## src/rtl/rc5_encrypt_if.sv

```systemverilog
// Plaintext/ciphertext handshake bundle for the RC5-16 encryption core.
interface rc5_encrypt_if #(
    parameter int unsigned W_SIZE = 16
);
    logic                  in_valid;
    logic                  in_ready;
    logic [2*W_SIZE-1:0]   in_data;
    logic [4:0]            num_rounds;
    logic                  out_valid;
    logic                  out_ready;
    logic [2*W_SIZE-1:0]   out_data;

    modport master (
        output in_valid, in_data, num_rounds, out_ready,
        input  in_ready, out_valid, out_data
    );

    modport slave (
        input  in_valid, in_data, num_rounds, out_ready,
        output in_ready, out_valid, out_data
    );
endinterface

```

## src/rtl/rc5_encrypt.sv

```systemverilog
// Iterative RC5-16/r/b encryption core: one half-round per clock using the
// subkey table produced by keygen.
module rc5_encrypt #(
    parameter int unsigned W_SIZE     = 16,
    parameter int unsigned T_MAX      = 34,
    parameter int unsigned MAX_ROUNDS = 16
) (
    input  logic                          clk,
    input  logic                          rst,
    input  logic [T_MAX-1:0][W_SIZE-1:0]  subkeys,
    input  logic                          subkeys_valid,
    input  logic                          key_start,
    rc5_encrypt_if.slave                  bus
);
    localparam int unsigned RW = $clog2(W_SIZE);
    localparam int unsigned NW = 5;
    localparam int unsigned HW = $clog2(2 * MAX_ROUNDS);
    localparam int unsigned IW = $clog2(T_MAX);

    typedef enum logic [1:0] {IDLE, RUN, OUT} state_t;

    state_t              state, state_next;
    logic                key_loaded;
    logic [W_SIZE-1:0]   a, b;
    logic [HW-1:0]       h;
    logic [NW-1:0]       rounds;
    logic [NW-1:0]       r_in;
    logic                in_ready_c;
    logic                accept;
    logic                h_done;
    logic [IW-1:0]       idx;
    logic [W_SIZE-1:0]   mix_a, mix_b;

    function automatic logic [W_SIZE-1:0] rotl(input logic [W_SIZE-1:0] x,
                                               input logic [RW-1:0]     n);
        logic [2*W_SIZE-1:0] d;
        d = {x, x} << n;
        return d[2*W_SIZE-1:W_SIZE];
    endfunction

    assign r_in   = (bus.num_rounds > NW'(MAX_ROUNDS)) ? NW'(MAX_ROUNDS) : bus.num_rounds;
    assign accept = bus.in_valid && in_ready_c;
    assign h_done = ((HW+1)'(h) + (HW+1)'(1)) == (HW+1)'({rounds, 1'b0});
    assign idx    = IW'(h) + IW'(2);
    // Odd half-rounds see the A written on the previous (even) half-round.
    assign mix_a  = rotl(a ^ b, b[RW-1:0]) + subkeys[idx];
    assign mix_b  = rotl(b ^ a, a[RW-1:0]) + subkeys[idx];

    // State register
    always_ff @(posedge clk or posedge rst) begin
        if (rst) state <= IDLE;
        else     state <= state_next;
    end

    // Next-state logic; key_start abandons any block in flight
    always_comb begin
        state_next = state;
        unique case (state)
            IDLE: if (accept) state_next = (r_in == '0) ? OUT : RUN;
            RUN: begin
                if (key_start)   state_next = IDLE;
                else if (h_done) state_next = OUT;
            end
            OUT: begin
                if (key_start || bus.out_ready) state_next = IDLE;
            end
            default: state_next = IDLE;
        endcase
    end

    // Output decode
    always_comb begin
        in_ready_c    = (state == IDLE) && key_loaded && !key_start;
        bus.in_ready  = in_ready_c;
        bus.out_valid = (state == OUT);
        bus.out_data  = {b, a};
    end

    // Subkey table validity tracking; a pending overwrite wins
    always_ff @(posedge clk or posedge rst) begin
        if (rst)                key_loaded <= 1'b0;
        else if (key_start)     key_loaded <= 1'b0;
        else if (subkeys_valid) key_loaded <= 1'b1;
    end

    // Block datapath: pre-whitening on accept, then alternating half-rounds
    always_ff @(posedge clk or posedge rst) begin
        if (rst) begin
            a      <= '0;
            b      <= '0;
            h      <= '0;
            rounds <= '0;
        end else if (accept) begin
            a      <= bus.in_data[W_SIZE-1:0] + subkeys[0];
            b      <= bus.in_data[2*W_SIZE-1:W_SIZE] + subkeys[1];
            rounds <= r_in;
            h      <= '0;
        end else if (state == RUN) begin
            if (!h[0]) a <= mix_a;
            else       b <= mix_b;
            h <= h + HW'(1);
        end
    end
endmodule

```

## src/flat_wrapper.sv

```systemverilog
// flat-port wrapper written by rule: the top's interface ports become plain ports
module rc5_encrypt_flat 
#(
    parameter int unsigned W_SIZE     = 16,
    parameter int unsigned T_MAX      = 34,
    parameter int unsigned MAX_ROUNDS = 16
)
  (clk, rst, subkeys, subkeys_valid, key_start, bus_in_valid, bus_in_data, bus_num_rounds, bus_out_ready, bus_in_ready, bus_out_valid, bus_out_data);
  rc5_encrypt_if #(.W_SIZE(W_SIZE)) bus_i ();
  input  logic clk;
  input  logic rst;
  input  logic [T_MAX-1:0][W_SIZE-1:0] subkeys;
  input  logic subkeys_valid;
  input  logic key_start;
  input wire logic [$bits(bus_i.in_valid)-1:0] bus_in_valid;
  input wire logic [$bits(bus_i.in_data)-1:0] bus_in_data;
  input wire logic [$bits(bus_i.num_rounds)-1:0] bus_num_rounds;
  input wire logic [$bits(bus_i.out_ready)-1:0] bus_out_ready;
  output wire logic [$bits(bus_i.in_ready)-1:0] bus_in_ready;
  output wire logic [$bits(bus_i.out_valid)-1:0] bus_out_valid;
  output wire logic [$bits(bus_i.out_data)-1:0] bus_out_data;
  assign bus_i.in_valid = bus_in_valid;
  assign bus_i.in_data = bus_in_data;
  assign bus_i.num_rounds = bus_num_rounds;
  assign bus_i.out_ready = bus_out_ready;
  assign bus_in_ready = bus_i.in_ready;
  assign bus_out_valid = bus_i.out_valid;
  assign bus_out_data = bus_i.out_data;
  rc5_encrypt #(.W_SIZE(W_SIZE), .T_MAX(T_MAX), .MAX_ROUNDS(MAX_ROUNDS)) u_core (.clk(clk), .rst(rst), .subkeys(subkeys), .subkeys_valid(subkeys_valid), .key_start(key_start), .bus(bus_i));
endmodule
```

## config.mk

```make
export PLATFORM = ihp-sg13g2
export DESIGN_NAME = rc5_encrypt_flat
export DESIGN_NICKNAME = d
export VERILOG_FILES = /design/src/rtl/rc5_encrypt_if.sv /design/src/rtl/rc5_encrypt.sv /design/src/flat_wrapper.sv
export SDC_FILE = /design/constraint.sdc
export NUM_CORES = 1
export LEC_CHECK = 0
export ABC_AREA = 0
export CAP_MARGIN = 5
export CORE_AREA = 30 30 254 257
export DETAILED_ROUTE_END_ITERATION = 7
export DIE_AREA = 0 0 284 287
export DONT_BUFFER_PORTS = 1
export MAX_ROUTING_LAYER = Metal4
export PLACE_DENSITY_LB_ADDON = 0.3
export SLEW_MARGIN = 0
export SYNTH_ARGS = -nofsm -noshare
export SYNTH_HDL_FRONTEND = slang
export SYNTH_SLANG_ARGS = --single-unit
```

## constraint.sdc

```tcl
create_clock -name clk -period 6.1 [get_ports clk]
set_input_delay 0 -clock clk [delete_from_list [all_inputs] [get_ports clk]]
set_output_delay 0 -clock clk [all_outputs]
set_load 0.005 [all_outputs]
```

## ihp-sg13g2_excerpts/config.mk

```make
# Some lines of ihp-sg13g2/config.mk
# A value set with ?= is a default, which the design's own settings replace.
export DONT_USE_CELLS += \
sg13g2_lgcp_1 \
sg13g2_sighold \
sg13g2_slgcp_1 \
sg13g2_dfrbp_2
export CORE_MARGIN ?= 17.5
export PLACE_DENSITY ?= 0.65
export MIN_ROUTING_LAYER    ?= Metal2
export MAX_ROUTING_LAYER    ?= Metal5
```

## ihp-sg13g2_excerpts/tech.lef

```lef
# Some lines of ihp-sg13g2/lef/sg13g2_tech.lef
LAYER Metal2
  TYPE ROUTING ;
  DIRECTION VERTICAL ;
  PITCH 0.48 ;
  WIDTH 0.20 ;
END Metal2
LAYER Metal3
  TYPE ROUTING ;
  DIRECTION HORIZONTAL ;
  PITCH 0.42 ;
  WIDTH 0.20 ;
END Metal3
LAYER Metal4
  TYPE ROUTING ;
  DIRECTION VERTICAL ;
  PITCH 0.48 ;
  WIDTH 0.20 ;
END Metal4
LAYER Metal5
  TYPE ROUTING ;
  DIRECTION HORIZONTAL ;
  PITCH 0.42 ;
  WIDTH 0.20 ;
END Metal5
# Some lines of ihp-sg13g2/lef/sg13g2_stdcell.lef
SITE CoreSite
  CLASS CORE ;
  SIZE 0.48 BY 3.78 ;
END CoreSite
```

## ihp-sg13g2_excerpts/setRC.tcl

```tcl
# Some lines of ihp-sg13g2/setRC.tcl
# kohm/um and pF/um, for estimates until the routed wires are extracted.
set_layer_rc -layer Metal2 -resistance 2.53519E-03 -capacitance 1.69121E-04
set_layer_rc -layer Metal3 -resistance 1.54329E-03 -capacitance 1.82832E-04
set_layer_rc -layer Metal4 -resistance 6.31424E-04 -capacitance 1.66454E-04
set_layer_rc -layer Metal5 -resistance 6.84051E-04 -capacitance 8.57431E-05
set_wire_rc -signal -resistance 2.07259E-03 -capacitance 1.73072E-04
set_wire_rc -clock -resistance 2.48603E-03 -capacitance 1.44812E-04
```

## ihp-sg13g2_excerpts/cells.lib

```liberty
/* Excerpt of the cell library that the flow read, with its values unchanged. It holds, for a
   selection of cell families, the type with the most total area after synthesis of run 1. It also
   covers part of the worst setup path after synthesis of run 1. Delay tables are given for some
   arcs of that path. Of an arc's conditions, only those that set its delay on the path are kept.
   The other tables are samples, cut to their first index points. Other cells, attributes and tables
   are omitted. */
/* ihp-sg13g2/lib/sg13g2_stdcell_typ_1p20V_25C.lib */
library (sg13g2_stdcell_typ_1p20V_25C) {
  delay_model : table_lookup;
  capacitive_load_unit (1,pf);
  leakage_power_unit : "1pW";
  time_unit : "1ns";
  voltage_unit : "1V";
  nom_temperature : 25;
  nom_voltage : 1.2;
  operating_conditions (sg13g2_stdcell_typ_1p20V_25C) {
    process : 1;
    temperature : 25;
    voltage : 1.2;
  }
  power_lut_template (POWER_7x7ds1) {
    variable_1 : input_transition_time;
    variable_2 : total_output_net_capacitance;
  }
  lu_table_template (TIMING_DELAY_7x7ds1) {
    variable_1 : input_net_transition;
    variable_2 : total_output_net_capacitance;
  }
  power_lut_template (passive_POWER_7x1ds1) {
    variable_1 : input_transition_time;
  }
  cell (sg13g2_buf_1) {
    area : 7.2576;
    pin (X) {
      direction : "output";
      function : "A";
      timing () {
        related_pin : "A";
        timing_sense : positive_unate;
        timing_type : combinational;
        cell_rise (TIMING_DELAY_7x7ds1) {
          index_1 ("0.0186, 0.0966, 0.174, 0.3294, 0.6408, 1.263, 2.5074");
          index_2 ("0.001, 0.0234, 0.039, 0.0648, 0.108, 0.18, 0.3");
          values ( \
            "0.0497009, 0.115315, 0.158891, 0.230819, 0.350969, 0.551218, 0.884669", \
            "0.0829743, 0.149228, 0.192875, 0.26469, 0.385024, 0.585176, 0.91895", \
            "0.103788, 0.170779, 0.214343, 0.286279, 0.406452, 0.606907, 0.940268", \
            "0.132908, 0.202704, 0.246186, 0.317797, 0.437829, 0.63809, 0.971759", \
            "0.172056, 0.249008, 0.292117, 0.363637, 0.483223, 0.683356, 1.01661", \
            "0.224761, 0.315172, 0.358203, 0.429152, 0.5489, 0.747993, 1.08054", \
            "0.295565, 0.406667, 0.45348, 0.525325, 0.64542, 0.845755, 1.1786" \
          );
        }
      }
    }
    pin (A) {
      direction : "input";
      capacitance : 0.00226339;
    }
  }
  cell (sg13g2_dfrbpq_1) {
    area : 48.9888;
    cell_leakage_power : 510.516;
    pin (Q) {
      direction : "output";
      function : "IQ";
    }
    pin (CLK) {
      direction : "input";
      capacitance : 0.00276968;
      internal_power () {
        rise_power (passive_POWER_7x1ds1) {
          index_1 ("0.0186, 0.0966, 0.174");
          values ( \
            "0.0110468, 0.0106605, 0.0106869" \
          );
        }
      }
    }
    pin (D) {
      direction : "input";
      capacitance : 0.00141962;
    }
    pin (RESET_B) {
      direction : "input";
      capacitance : 0.00508666;
    }
    ff (IQ,IQN) {
      clear : "RESET_B'";
      clocked_on : "CLK";
      next_state : "D";
    }
  }
  cell (sg13g2_mux2_1) {
    area : 18.144;
    cell_leakage_power : 246.339;
    pin (X) {
      direction : "output";
      function : "(!S*A0)+(S*A1)";
      internal_power () {
        related_pin : "S";
        rise_power (POWER_7x7ds1) {
          index_1 ("0.0186, 0.0966");
          index_2 ("0.001, 0.0234");
          values ( \
            "0.00907677, 0.00945737", \
            "0.00898543, 0.00934673" \
          );
        }
      }
    }
    pin (A0) {
      direction : "input";
      capacitance : 0.00278055;
    }
    pin (A1) {
      direction : "input";
      capacitance : 0.00288461;
    }
    pin (S) {
      direction : "input";
      capacitance : 0.00505031;
    }
  }
  cell (sg13g2_o21ai_1) {
    area : 9.072;
    cell_leakage_power : 126.64;
    pin (Y) {
      direction : "output";
      function : "!((A1+A2)*B1)";
      timing () {
        related_pin : "B1";
        timing_sense : negative_unate;
        timing_type : combinational;
        when : "(!A1 * A2)";
        cell_rise (TIMING_DELAY_7x7ds1) {
          index_1 ("0.0186, 0.0966, 0.174, 0.3294, 0.6408, 1.263, 2.5074");
          index_2 ("0.001, 0.0234, 0.039, 0.0648, 0.108, 0.18, 0.3");
          values ( \
            "0.0262113, 0.103863, 0.156151, 0.242507, 0.386914, 0.627693, 1.0289", \
            "0.049992, 0.147256, 0.200681, 0.287231, 0.43188, 0.672791, 1.0747", \
            "0.0625123, 0.18345, 0.241251, 0.329751, 0.474512, 0.715363, 1.11694", \
            "0.0802571, 0.241576, 0.311932, 0.411152, 0.56194, 0.803997, 1.20556", \
            "0.103777, 0.328262, 0.421662, 0.547293, 0.722422, 0.979961, 1.38616", \
            "0.13537, 0.446501, 0.576663, 0.744918, 0.972709, 1.28196, 1.72688", \
            "0.176977, 0.604649, 0.788552, 1.02673, 1.33513, 1.7471, 2.29607" \
          );
        }
      }
    }
    pin (A1) {
      direction : "input";
      capacitance : 0.00337155;
    }
    pin (A2) {
      direction : "input";
      capacitance : 0.0033406;
    }
    pin (B1) {
      direction : "input";
      capacitance : 0.00320963;
    }
  }
  cell (sg13g2_xnor2_1) {
    area : 14.5152;
    cell_leakage_power : 194.767;
    pin (Y) {
      direction : "output";
      function : "!(A^B)";
    }
    pin (A) {
      direction : "input";
      capacitance : 0.00562179;
    }
    pin (B) {
      direction : "input";
      capacitance : 0.00508831;
    }
  }
}
```

## After elaboration in Yosys (flattened, before gate mapping)

Index checks and enable logic that the tools add are counted.

| word-level totals | value |
|---|---|
| register bits after elaboration | 45 |
| input port bits | 587 |
| output and inout port bits | 34 |
| logic and storage cells | 57 |

| operators by class | value |
|---|---|
| $add $sub $neg | 7 |
| $lt $le $gt $ge | 2 |
| equality and inequality tests | 7 |
| shift-type cells | 2 |
| multiplexer cells | 19 |
| bitwise operators | 1 |
| reductions and logical operators | 13 |

Operators by type and width:

| kind | number |
|---|---|
| two-way mux 16 bit | 7 |
| binary-select mux 16 bit (select 6 bit) | 1 |
| adder 16 bit | 4 |
| << shifter 32 x 4 -> 32 bit | 2 |
| bitwise XOR 16 bit | 1 |
| two-way mux 5 bit | 3 |
| two-way mux 2 bit | 5 |
| less-than comparator 6 x 7 -> 1 bit, second input constant | 1 |
| adder 5 x 1 -> 6 bit, second input constant | 1 |
| adder 5 x 2 -> 6 bit, second input constant | 1 |
| == test 6 bit | 1 |
| case mux 2 bit (3 select lines) | 1 |
| nonzero test 2 bit | 3 |
| adder 5 x 1 -> 5 bit, second input constant | 1 |
| > comparator 5 bit, second input constant | 1 |
| logical NOT 5 bit | 1 |
| inequality test 2 x 1 -> 1 bit, second input constant | 2 |
| AND reduction 2 bit | 2 |
| logical AND 1 bit | 3 |
| inequality test 3 x 2 -> 1 bit, second input constant | 1 |
| AND reduction 3 bit | 1 |
| == test 2 x 1 -> 1 bit, second input constant | 1 |
| == test 2 bit, second input constant | 1 |
| logical NOT 2 bit | 1 |
| other kinds (4) | 5 |

## Logic depth before layout (Yosys ltp)

Gate-level depths: netlist of run 1.

| depth | value |
|---|---|
| depth in word-level cells | 7 |
| mapped depth | 22 |
| depth with buffers taken out | 14 |

## Worst setup path before layout of run 1

Ideal clock, no wire load.

| path | value |
|---|---|
| path type | register to register |
| start point | register u_core.h[0] |
| end point | register u_core.a[15] |
| setup time | 0.121 ns |
| arrival | 2.254 ns |
| data required time | 5.979 ns |
| setup slack | 3.725 ns |
| cell stages (with the launch flop) | 20 |
| period minus slack after synthesis | 2.375 ns |
| cell sequence | dfrbpq_1 buf_8 buf_8 buf_8 buf_8 buf_4 buf_4 buf_2 mux4_1 mux4_1 nand2_1 nand3_1 o21ai_1 buf_1 nand3_1 and2_1 a21o_1 nand4_1 nand4_1 or3_1 |

| between the ends | value |
|---|---|
| cells in the longest elaborated chain, start to end | 7 |
| elaborated cells on any way between the ends | 9 |
| classes of those cells | add/sub: 2; eq/ne: 1; mux: 5; reduce/logical: 1 |

RTL lines:

| element | line | RTL |
|---|---|---|
| start, declared | rc5_encrypt.sv:25 | `logic [HW-1:0] h;` |
| start signal, assigned | rc5_encrypt.sv:101 | `h <= h + HW'(1);` |
| adder 5 x 2 -> 6 bit | rc5_encrypt.sv:44 | `assign idx = IW'(h) + IW'(2);` |
| binary-select mux 16 bit (select 6 bit) | rc5_encrypt.sv:46 | `assign mix_a = rotl(a ^ b, b[RW-1:0]) + subkeys[idx];` |
| two-way mux 16 bit (not written as such) | rc5_encrypt.sv:46 |  |
| adder 16 bit | rc5_encrypt.sv:46 |  |
| two-way mux 16 bit | rc5_encrypt.sv:99 | `if (!h[0]) a <= mix_a;` |
| two-way mux 16 bit | rc5_encrypt.sv:98 | `end else if (state == RUN) begin` |
| two-way mux 16 bit | rc5_encrypt.sv:93 | `end else if (accept) begin` |
| end signal, assigned | rc5_encrypt.sv:94 | `a <= bus.in_data[W_SIZE-1:0] + subkeys[0];` |
| end signal, assigned | rc5_encrypt.sv:99 |  |
| end, declared | rc5_encrypt.sv:24 | `logic [W_SIZE-1:0] a, b;` |

Several ways; a longest one is shown, not always the timed one. The select of a mux whose other input is x is not followed.
A chain may end at the register's enable or synchronous reset.

## Final worst setup path of run 1

Ends and elaborated chain as after synthesis.

## Use of the excerpt's cells after synthesis of run 1

Instances and area:

| cell type | number | area of all instances (um2) |
|---|---|---|
| mux2_1 | 191 | 3,465.5 |
| dfrbpq_1 | 45 | 2,204.5 |
| xnor2_1 | 103 | 1,495.1 |
| o21ai_1 | 145 | 1,315.4 |
| buf_1 | 88 | 638.7 |
| other types (32) | 1,080 | 13,220.0 |
| all cells | 1,652 | 22,339.2 |

## Cell delays on the worst setup path before layout of run 1

Ideal clock, no wire load.

| launch | value |
|---|---|
| path type | register to register |
| clock arrival at the launching flip-flop | 0.0000 ns |

Arcs:

| cell type | timing arc | transitions | input slew (ns) | fanout | load capacitance (pF) | cell delay (ns) | output arrival (ns) |
|---|---|---|---|---|---|---|---|
| dfrbpq_1 | CLK to Q | rise to rise | 0.0000 | 1 | 0.0087 | 0.1698 | 0.1698 |
| buf_8 | A to X | rise to rise | 0.0467 | 3 | 0.0287 | 0.0804 | 0.2502 |
| buf_8 | A to X | rise to rise | 0.0290 | 10 | 0.0653 | 0.0861 | 0.3363 |
| buf_8 | A to X | rise to rise | 0.0458 | 10 | 0.0694 | 0.0960 | 0.4323 |
| buf_8 | A to X | rise to rise | 0.0484 | 10 | 0.0414 | 0.0862 | 0.5185 |
| buf_4 | A to X | rise to rise | 0.0351 | 10 | 0.0367 | 0.1089 | 0.6274 |
| buf_4 | A to X | rise to rise | 0.0535 | 10 | 0.0448 | 0.1255 | 0.7529 |
| buf_2 | A to X | rise to rise | 0.0616 | 10 | 0.0588 | 0.1643 | 0.9172 |
| mux4_1 | S0 to X | rise to fall | 0.1285 | 1 | 0.0027 | 0.2511 | 1.1683 |
| mux4_1 | A2 to X | fall to fall | 0.0386 | 1 | 0.0029 | 0.1848 | 1.3531 |
| nand2_1 | B to Y | fall to rise | 0.0382 | 1 | 0.0031 | 0.0394 | 1.3924 |
| nand3_1 | C to Y | rise to fall | 0.0310 | 1 | 0.0031 | 0.0741 | 1.4666 |
| o21ai_1 | B1 to Y | fall to rise | 0.0595 | 1 | 0.0023 | 0.0438 | 1.5103 |
| buf_1 | A to X | rise to rise | 0.0641 | 5 | 0.0176 | 0.1182 | 1.6285 |
| nand3_1 | A to Y | rise to fall | 0.0815 | 3 | 0.0082 | 0.1114 | 1.7399 |
| and2_1 | A to X | fall to fall | 0.0996 | 2 | 0.0058 | 0.1030 | 1.8429 |
| a21o_1 | A2 to X | fall to fall | 0.0310 | 1 | 0.0029 | 0.1109 | 1.9538 |
| nand4_1 | D to Y | fall to rise | 0.0273 | 1 | 0.0031 | 0.0443 | 1.9981 |
| nand4_1 | D to Y | rise to fall | 0.0538 | 1 | 0.0025 | 0.1065 | 2.1046 |
| or3_1 | B to X | fall to fall | 0.0738 | 1 | 0.0014 | 0.1495 | 2.2541 |

| at the end point | value |
|---|---|
| arrival | 2.2541 ns |
| data required time | 5.9787 ns |
| setup slack | 3.7246 ns |

==> results of run 1 <==
==> area by class of cell <==
cell class                      instances  area share, %
Clock buffer                            9          0.991
Clock inverter                          3         0.0762
Multi-Input combinational cell       1344           81.0
Sequential cell                        45           10.3
Timing Repair Buffer                  170           6.48
Inverter                               44           1.15
==> worst paths after layout <==
check,from,end,slack [ns],cells after the start
hold / removal,bus_in_valid,u_core.a[8]$_DFFE_PP0P_,0.0006,2
setup reg to reg,u_core.h[0]$_DFFE_PP0P_,u_core.a[15]$_DFFE_PP0P_,2.39,19
max in group asynchronous,rst,u_core.a[14]$_DFFE_PP0P_,5.32,4
setup / recovery,u_core.h[0]$_DFFE_PP0P_,u_core.a[15]$_DFFE_PP0P_,2.39,19
hold reg to reg,u_core.rounds[1]$_DFFE_PP0P_,u_core.rounds[1]$_DFFE_PP0P_,0.30,2
min in group asynchronous,rst,u_core.state[1]$_DFFE_PP0P_,0.03,1
==> cell usage after synthesis (20+ instances only) <==
| library cell | number |
|---|---|
| xnor2_1 | 103 |
| buf_1 | 88 |
| nor2b_1 | 29 |
| buf_4 | 39 |
| o21ai_1 | 145 |
| buf_8 | 32 |
| nand3_1 | 53 |
| nor3_1 | 20 |
| nand2_1 | 127 |
| a21oi_1 | 104 |
| nand2b_1 | 54 |
| a221oi_1 | 57 |
| a21o_1 | 26 |
| dfrbpq_1 | 45 |
| nor2_1 | 114 |
| mux2_1 | 191 |
| buf_2 | 59 |
| inv_1 | 40 |
| xor2_1 | 39 |
| a22oi_1 | 88 |
| and2_1 | 31 |
| or2_1 | 21 |
| mux4_1 | 80 |
==> logic make-up (layout without fill, tap and decap cells) <==
family	Yosys count	count (layout)	synth area share, %
compound gates	424	424	19.8
buf+inv	263	226	12.5
xor+xnor	142	142	9.23
flops	45	45	9.87
simple gates	507	507	19.4
mux	271	271	29.2
==> worst max-delay path: stages (launching register included) <==
cell	delay (ns)
dfrbpq_1	0.35
buf_1	0.23
buf_1	0.29
buf_1	0.22
buf_1	0.24
buf_1	0.26
mux2_1	0.21
a22oi_1	0.09
a22oi_1	0.10
a22oi_1	0.26
a21oi_1	0.16
o21ai_1	0.15
a21oi_1	0.11
or2_1	0.12
a221oi_1	0.20
o21ai_1	0.14
a21o_1	0.14
nand4_1	0.05
nand4_1	0.13
or3_1	0.16
==> metrics by stage <==
stage / util, % / setup WS (ns) / hold slack [ns]
after detailed placement: 41.9 / 2.47 / 0.0584
final: 42.9 / 2.39 / 0.000618
after global routing: 42.9 / 2.17 / 0.0147
after floorplan: - / 3.72 / 0.106
after CTS: 42.9 / 2.48 / 0.00837
after global placement: 41.9 / 2.59 / 0.0566
==> metal layers <==
layer / vias up / GRT usage (%) / wire [um]
Metal3: 579 / 23.4 / 43100
Metal4: 0 / 0.483 / 4660
Metal1: 5981 / - / -
Metal5: - / - / 0
Metal2: 6470 / 31.7 / 40500
==> state kept, by name (all words and copies together), names as in the netlist <==
register,count
u_core.a,16
u_core.state,2
u_core.h,5
u_core.key_loaded,1
u_core.rounds,5
u_core.b,16
==> what timing repair did <==
item | in CTS | in global routing
hold buffers | 17 | 0
setup buffers | 0 | 0
hold endpoints to repair | 11 | 0
==> results.cfg, run 1 <==
[sta]
fin_crit_ns = 3.71
finalSetupTns_ns = 0
achievable-frequency_mhz = 269
max_slew.worst_pin.slew_ns = 0.561
drv_fanout = 0
final.period_utilization_pct = 60.9
unrepaired_setup_endpoints_after_global_routing = no
skew_ns = 0.00307
timing.slew.headroom_pct = 77.6
slew_viol_final = 0
timing.final.hold_violations = 0
report.final.setup_viol = 0

[global_route]
grt_first_pass_wirelength_um = 120000
global_route.overflow_total = 0
initial_antenna_violation_count = 0
grt_max_degree = 10
first_global_vias = 12622
groute.usage.overall_pct = 19.0

[placement]
detailedPlacementHpwl_um = 79200
gp_congestion = 0.996
post_dp_cell_area_mm2 = 0.0209
post_placement_cell_count = 1586
port_buffers = 0

[yosys]
postSynthCellCount = 1652
postSynthNetCount = 2239
postSynthRegisterBits = 45
post_synth_num_cell_types = 37
synth_largest_type_area_fraction_pct = 15.5
synth.yosys.warnings = 1
synth_area_leaders = mux2_1, mux4_1, dfrbpq_1
part_of_the_yosys_area_used_for_sequential_elements_pct = 9.87
syn-cell-area_mm2 = 0.0223
synthFlopType = dfrbpq_1
post_synth.cell_area_avg_um2 = 13.5
synth_top_area_cell = mux2_1

[worst_setup_path]
cp.arrival_ns = 3.77
biggest_fanout_along_the_worst_timing_path = 8
setup.worst_path.start_class = flop
worstPathRequired_ns = 6.16
path_class = reg2reg
worstSetupEndpointType = flop

[finish]
fin_cells = 1615
sequential_cell_area_mm2 = 0.00220
layout-drive-gt1-share_pct = 1.42
fillers = 3146
final_net_count = 2201
postLayoutCellArea_mm2 = 0.0214
area_taken_by_multi_input_logic_gates_mm2 = 0.0174
most-common-layout-cells = mux2_1, buf_1, o21ai_1
layout_commonest_cell = mux2_1
n_antenna_cell = 0
flow.area_growth_from_synthesis_pct = -4.13

[floorplanning]
core-area_mm2 = 0.0499
taps = 0
fp.dieArea_mm2 = 0.0815
die_width_um = 284
initial_core_util_pct = 44.8
placementRows = 59
die_y_um = 287
io-pin-count = 621

[cts]
worst_setup_hold_path_clk_slew_ns = 0.03
ctsRootBufferMaster = buf_8
clock_tree.htree_level_count = 3
tritoncts = built
cts_made_buffers = 9
cts_resized = 0
clock_path_buffers = 2
clock_sink_count = 45
clk_latency_ns = 0.18

[detailed_routing]
drt_first_pass_iters = 5
viasPerCell = 8.07
route.detailed.wl_per_inst_um = 54.7
post-route-drc-count = 0
drt_wl_total_um = 88300
vias = 13030
first_iter_violations = 1258
route.antenna.remaining_nets = 0

[job]
drv_cap = 0

[status]
run_status = finished, final reports clean

[hold_path]
hold_class = in2reg
Power of run 1 is not shown: default switching activity piles up to over one toggle a cycle in this logic, so the estimate is an artifact.
==> run 2: changes to the inputs <==
clock period = 3.3 ns   (was 6.1 ns; I/O delays follow)
==> results.cfg, run 2 (synthesis gave the netlist of run 1 again) <==
[status]
run_status = finished, final reports clean

[cts]
clock_tree.htree_level_count = 3
clock_sink_count = 45
cts.repair_timing.setup_buffer_count = 0
worst_setup_hold_path_clk_slew_ns = 0.03
clk_latency_ns = 0.18
tritoncts = built
cts_made_buffers = 9
clock_path_buffers = 2
ctsRootBufferMaster = buf_8

[sta]
drv_fanout = 0
unrepaired_setup_endpoints_after_global_routing = no
slew_viol_final = 0
report.final.setup_viol = 0
fin_crit_ns = 3.00
max_slew.worst_pin.slew_ns = 0.446
final.period_utilization_pct = 90.8
finalSetupTns_ns = 0
skew_ns = 0.00611
worst_hold_slack_ns = 0.00211
timing.final.hold_violations = 0
timing.slew.headroom_pct = 82.2
achievable-frequency_mhz = 334

[worst_setup_path]
worstPathRequired_ns = 3.34
setup.worst_path.start_class = flop
slowest_stage = dfrbpq_1
path_class = reg2reg
crit_chain = buf_1 -> buf_1 -> mux4_1 -> a21oi_1 -> or2_1 -> nand4_1 -> a22oi_1 -> buf_8 -> xor2_1 -> nand4_1 -> a21oi_2 -> buf_1 -> a221oi_1 -> nor3_1 -> a21oi_1 -> xnor2_1 -> a221oi_1
biggest_fanout_along_the_worst_timing_path = 8
worstSetupEndpointType = flop
critical_path.top_delay_family = compound AO/OA/AOI/OAI gates
worst-path-buf-inv = 4
cp.arrival_ns = 3.03
crit_path_max_incr_delay_ns = 0.28
timing.critical_path.mode_cell = buf_1

[hold_path]
hold_class = in2reg

[floorplanning]
io-pin-count = 621
fp.dieArea_mm2 = 0.0815
taps = 0
die_y_um = 287
die_width_um = 284
placementRows = 59
initial_core_util_pct = 44.8
core-area_mm2 = 0.0499

[finish]
layout_commonest_cell = buf_1
layout-drive-gt1-share_pct = 2.73
postLayoutCellArea_mm2 = 0.0220
flow.area_growth_from_synthesis_pct = -1.43
reg_top3 = u_core.a (16), u_core.b (16)
final_net_count = 2271
most-common-layout-cells = buf_1, mux2_1, o21ai_1
n_antenna_cell = 0

[global_route]
first_global_vias = 13031
grt_first_pass_wirelength_um = 122000
grt_max_degree = 10
global_route.overflow_total = 0
groute.usage.overall_pct = 19.2
initial_antenna_violation_count = 0

[job]
drv_cap = 0

[detailed_routing]
vias = 13378
route.layer.metal2.wl_um = 41000
viasPerCell = 7.94
metal4_routed_length_um = 4640
route.antenna.remaining_nets = 0
route.detailed.wl_per_inst_um = 53.0
post-route-drc-count = 0
first_iter_violations = 1273
drt_wl_total_um = 89300
drt_first_pass_iters = 5
metal3_length_um = 43700

[placement]
detailedPlacementHpwl_um = 80300
port_buffers = 0
post_dp_cell_area_mm2 = 0.0215
gp_congestion = 1.00
[run 2: routing by layer]
metal / track usage (%) / up-vias / part of all wire (%)
Metal3: 23.7 / 630 / 49
Metal2: 31.9 / 6610 / 46
Metal4: 0.626 / 0 / 5.2
Metal1: - / 6138 / -
Metal5: - / - / 0
[run 2: per-stage QoR]
| stage | utilization (%) | instances | setup WS (ns) |
|---|---|---|---|
| finish | 44.1 | 1685 | 0.304 |
| global route | 44.1 | 1685 | 0.0611 |
| CTS | 44.1 | 1685 | 0.355 |
| detailed placement | 43.2 | 1657 | 0.374 |
| global placement | 43.2 | 1657 | 0.407 |
| floorplan | - | 1652 | 0.925 |
[run 2: final timing paths]
check,startpoint,slack (ns),cells past startpoint,endpoint
worst max-delay path,u_core.h[3]$_DFFE_PP0P_,0.30,17,u_core.a[11]$_DFFE_PP0P_
worst min-delay path,bus_in_valid,0.002,2,u_core.b[2]$_DFFE_PP0P_
worst max register to register,u_core.h[3]$_DFFE_PP0P_,0.30,17,u_core.a[11]$_DFFE_PP0P_
worst min register to register,u_core.rounds[2]$_DFFE_PP0P_,0.32,2,u_core.rounds[2]$_DFFE_PP0P_
max in group asynchronous,rst,2.42,4,u_core.a[2]$_DFFE_PP0P_
min in group asynchronous,rst,0.11,1,u_core.b[13]$_DFFE_PP0P_
[run 2: timing repair]
action	CTS	global route
hold buffers	16	0
endpoints found under the setup margin	0	0
endpoints found under the hold margin	10	0
gates resized for setup	0	0
[run 2: final cells by class]
cell class / count / area (um^2)
timing repair buffer: 240 / 1990
fill: 3174 / 27900
multi-input combinational: 1344 / 17400
clock inverter: 3 / 16.3
inverter: 44 / 247
sequential: 45 / 2200
clock buffer: 9 / 212
Power of run 2 is left out for the same reason.
==> run 3: changes to the inputs <==
CORE_AREA = 30 30 224 227   (was 30 30 254 257)
DIE_AREA = 0 0 254 257   (was 0 0 284 287)
==> results.cfg, run 3 (synthesis gave the netlist of run 1 again) <==
[cts]
cts.repair_timing.setup_buffer_count = 0
clock_path_buffers = 2
clk_latency_ns = 0.19
cts_made_buffers = 9
clock_sink_count = 45
worst_setup_hold_path_clk_slew_ns = 0.03
tritoncts = built
ctsRootBufferMaster = buf_8
clock_tree.htree_level_count = 3

[worst_setup_path]
path_class = reg2reg
worst_r2r_endpoint = u_core.a[15]$_DFFE_PP0P_
setup.worst_path.start_class = flop
critical_path.reg2reg.startpoint = u_core.h[1]$_DFFE_PP0P_
cp.arrival_ns = 3.17
crit_path_max_incr_delay_ns = 0.45
biggest_fanout_along_the_worst_timing_path = 8
worst-path-buf-inv = 2
critical_path.top_delay_family = simple AND/OR/NAND/NOR gates
r2r_setup_slack_ns = 0.20
worstSetupEndpointType = flop
reg2reg_depth = 14
worstPathRequired_ns = 3.37
slowest_stage = nor2_1
crit_chain = nand3_1 -> nor2_1 -> a22oi_1 -> buf_2 -> o21ai_1 -> nand4_1 -> a221oi_1 -> a221oi_1 -> o21ai_1 -> buf_1 -> nand2_1 -> o21ai_1 -> nand4_1 -> or3_1
timing.critical_path.mode_cell = o21ai_1

[floorplanning]
die_y_um = 257
taps = 0
fp.dieArea_mm2 = 0.0653
die_width_um = 254
core-area_mm2 = 0.0380
io-pin-count = 621
initial_core_util_pct = 58.8
placementRows = 52

[sta]
timing.final.hold_violations = 0
max_slew.worst_pin.slew_ns = 0.511
unrepaired_setup_endpoints_after_global_routing = no
fin_crit_ns = 3.10
timing.slew.headroom_pct = 79.6
report.final.setup_viol = 0
final.period_utilization_pct = 94.0
skew_ns = 0.00453
finalSetupTns_ns = 0
worst_hold_slack_ns = 0.00729
slew_viol_final = 0
achievable-frequency_mhz = 322
drv_fanout = 0

[global_route]
global_route.overflow_total = 0
grt_max_degree = 10
first_global_vias = 13232
initial_antenna_violation_count = 0
grt_first_pass_wirelength_um = 120000
groute.usage.overall_pct = 23.5

[hold_path]
worst_hold_startpoint = bus_in_valid
hold_class = in2reg
hold-path-endpoint = u_core.b[3]$_DFFE_PP0P_
holdPathStages = 2

[finish]
sequential_cell_area_mm2 = 0.00220
most-common-layout-cells = buf_1, mux2_1, o21ai_1
reg_top3 = u_core.a (16), u_core.b (16)
area_taken_by_multi_input_logic_gates_mm2 = 0.0174
layout-drive-gt1-share_pct = 3.83
layout_commonest_cell = buf_1
n_antenna_cell = 0
final_net_count = 2284
postLayoutCellArea_mm2 = 0.0223
fillers = 2079
flow.area_growth_from_synthesis_pct = -0.0569

[detailed_routing]
viasPerCell = 8.12
route.antenna.remaining_nets = 0
vias = 13793
route.detailed.wl_per_inst_um = 51.0
first_iter_violations = 1227
post-route-drc-count = 0
drt_first_pass_iters = 7
drt_wl_total_um = 86700

[job]
drv_cap = 0

[placement]
post_dp_cell_area_mm2 = 0.0218
detailedPlacementHpwl_um = 77300
port_buffers = 0
gp_congestion = 1.00

[status]
run_status = finished, final reports clean
[run 3: area by class of cell]
type | instances | area share [%]
Inverter | 44 | 1.11
Timing Repair Buffer | 253 | 10.3
Sequential cell | 45 | 9.87
Clock buffer | 9 | 0.951
Clock inverter | 3 | 0.0731
Multi-Input combinational cell | 1344 | 77.7
[run 3: how the worst max path moves through the flow]
| stage | to | cells past startpoint | start |
|---|---|---|---|
| 2_1_floorplan | u_core.a[15]$_DFFE_PP0P_ | 19 | u_core.h[0]$_DFFE_PP0P_ |
| 3_3_place_gp | u_core.a[6]$_DFFE_PP0P_ | 15 | u_core.h[1]$_DFFE_PP0P_ |
| 3_5_place_dp | u_core.a[6]$_DFFE_PP0P_ | 15 | u_core.h[1]$_DFFE_PP0P_ |
| 4_1_cts | u_core.a[6]$_DFFE_PP0P_ | 15 | u_core.h[1]$_DFFE_PP0P_ |
| 5_1_grt | u_core.a[15]$_DFFE_PP0P_ | 14 | u_core.h[1]$_DFFE_PP0P_ |
| 6_report | u_core.a[15]$_DFFE_PP0P_ | 14 | u_core.h[1]$_DFFE_PP0P_ |
[run 3: worst register-to-register path, delay by kind of cell (launching register included)]
kind                   cells  stage delay [ns]
buffers and inverters      2             0.27
AOI/OAI and AO/OA          6             1.06
and+or+nand+nor            6             1.40
DFF                        1             0.26
[run 3: timing repair]
| item | in CTS | in global routing |
|---|---|---|
| resized for setup | 0 | 0 |
| hold endpoints to repair | 15 | 0 |
| hold buffers | 18 | 0 |
[run 3: routing by layer]
layer	routed length [um]	up-vias	track usage, %
Metal3	43100	791	29.6
Metal2	38100	6850	38.5
Metal5	0	-	-
Metal1	-	6152	-
Metal4	5450	0	0.626
[run 3: per-stage QoR]
step           cells  util, %  worst slack [ns]
2_1_floorplan   1652        -             0.925
6_report        1698     58.7             0.197
4_1_cts         1698     58.7             0.334
5_1_grt         1698     58.7            0.0122
3_3_place_gp    1668     57.4             0.415
3_5_place_dp    1668     57.4             0.355
Power of run 3 is left out for the same reason.
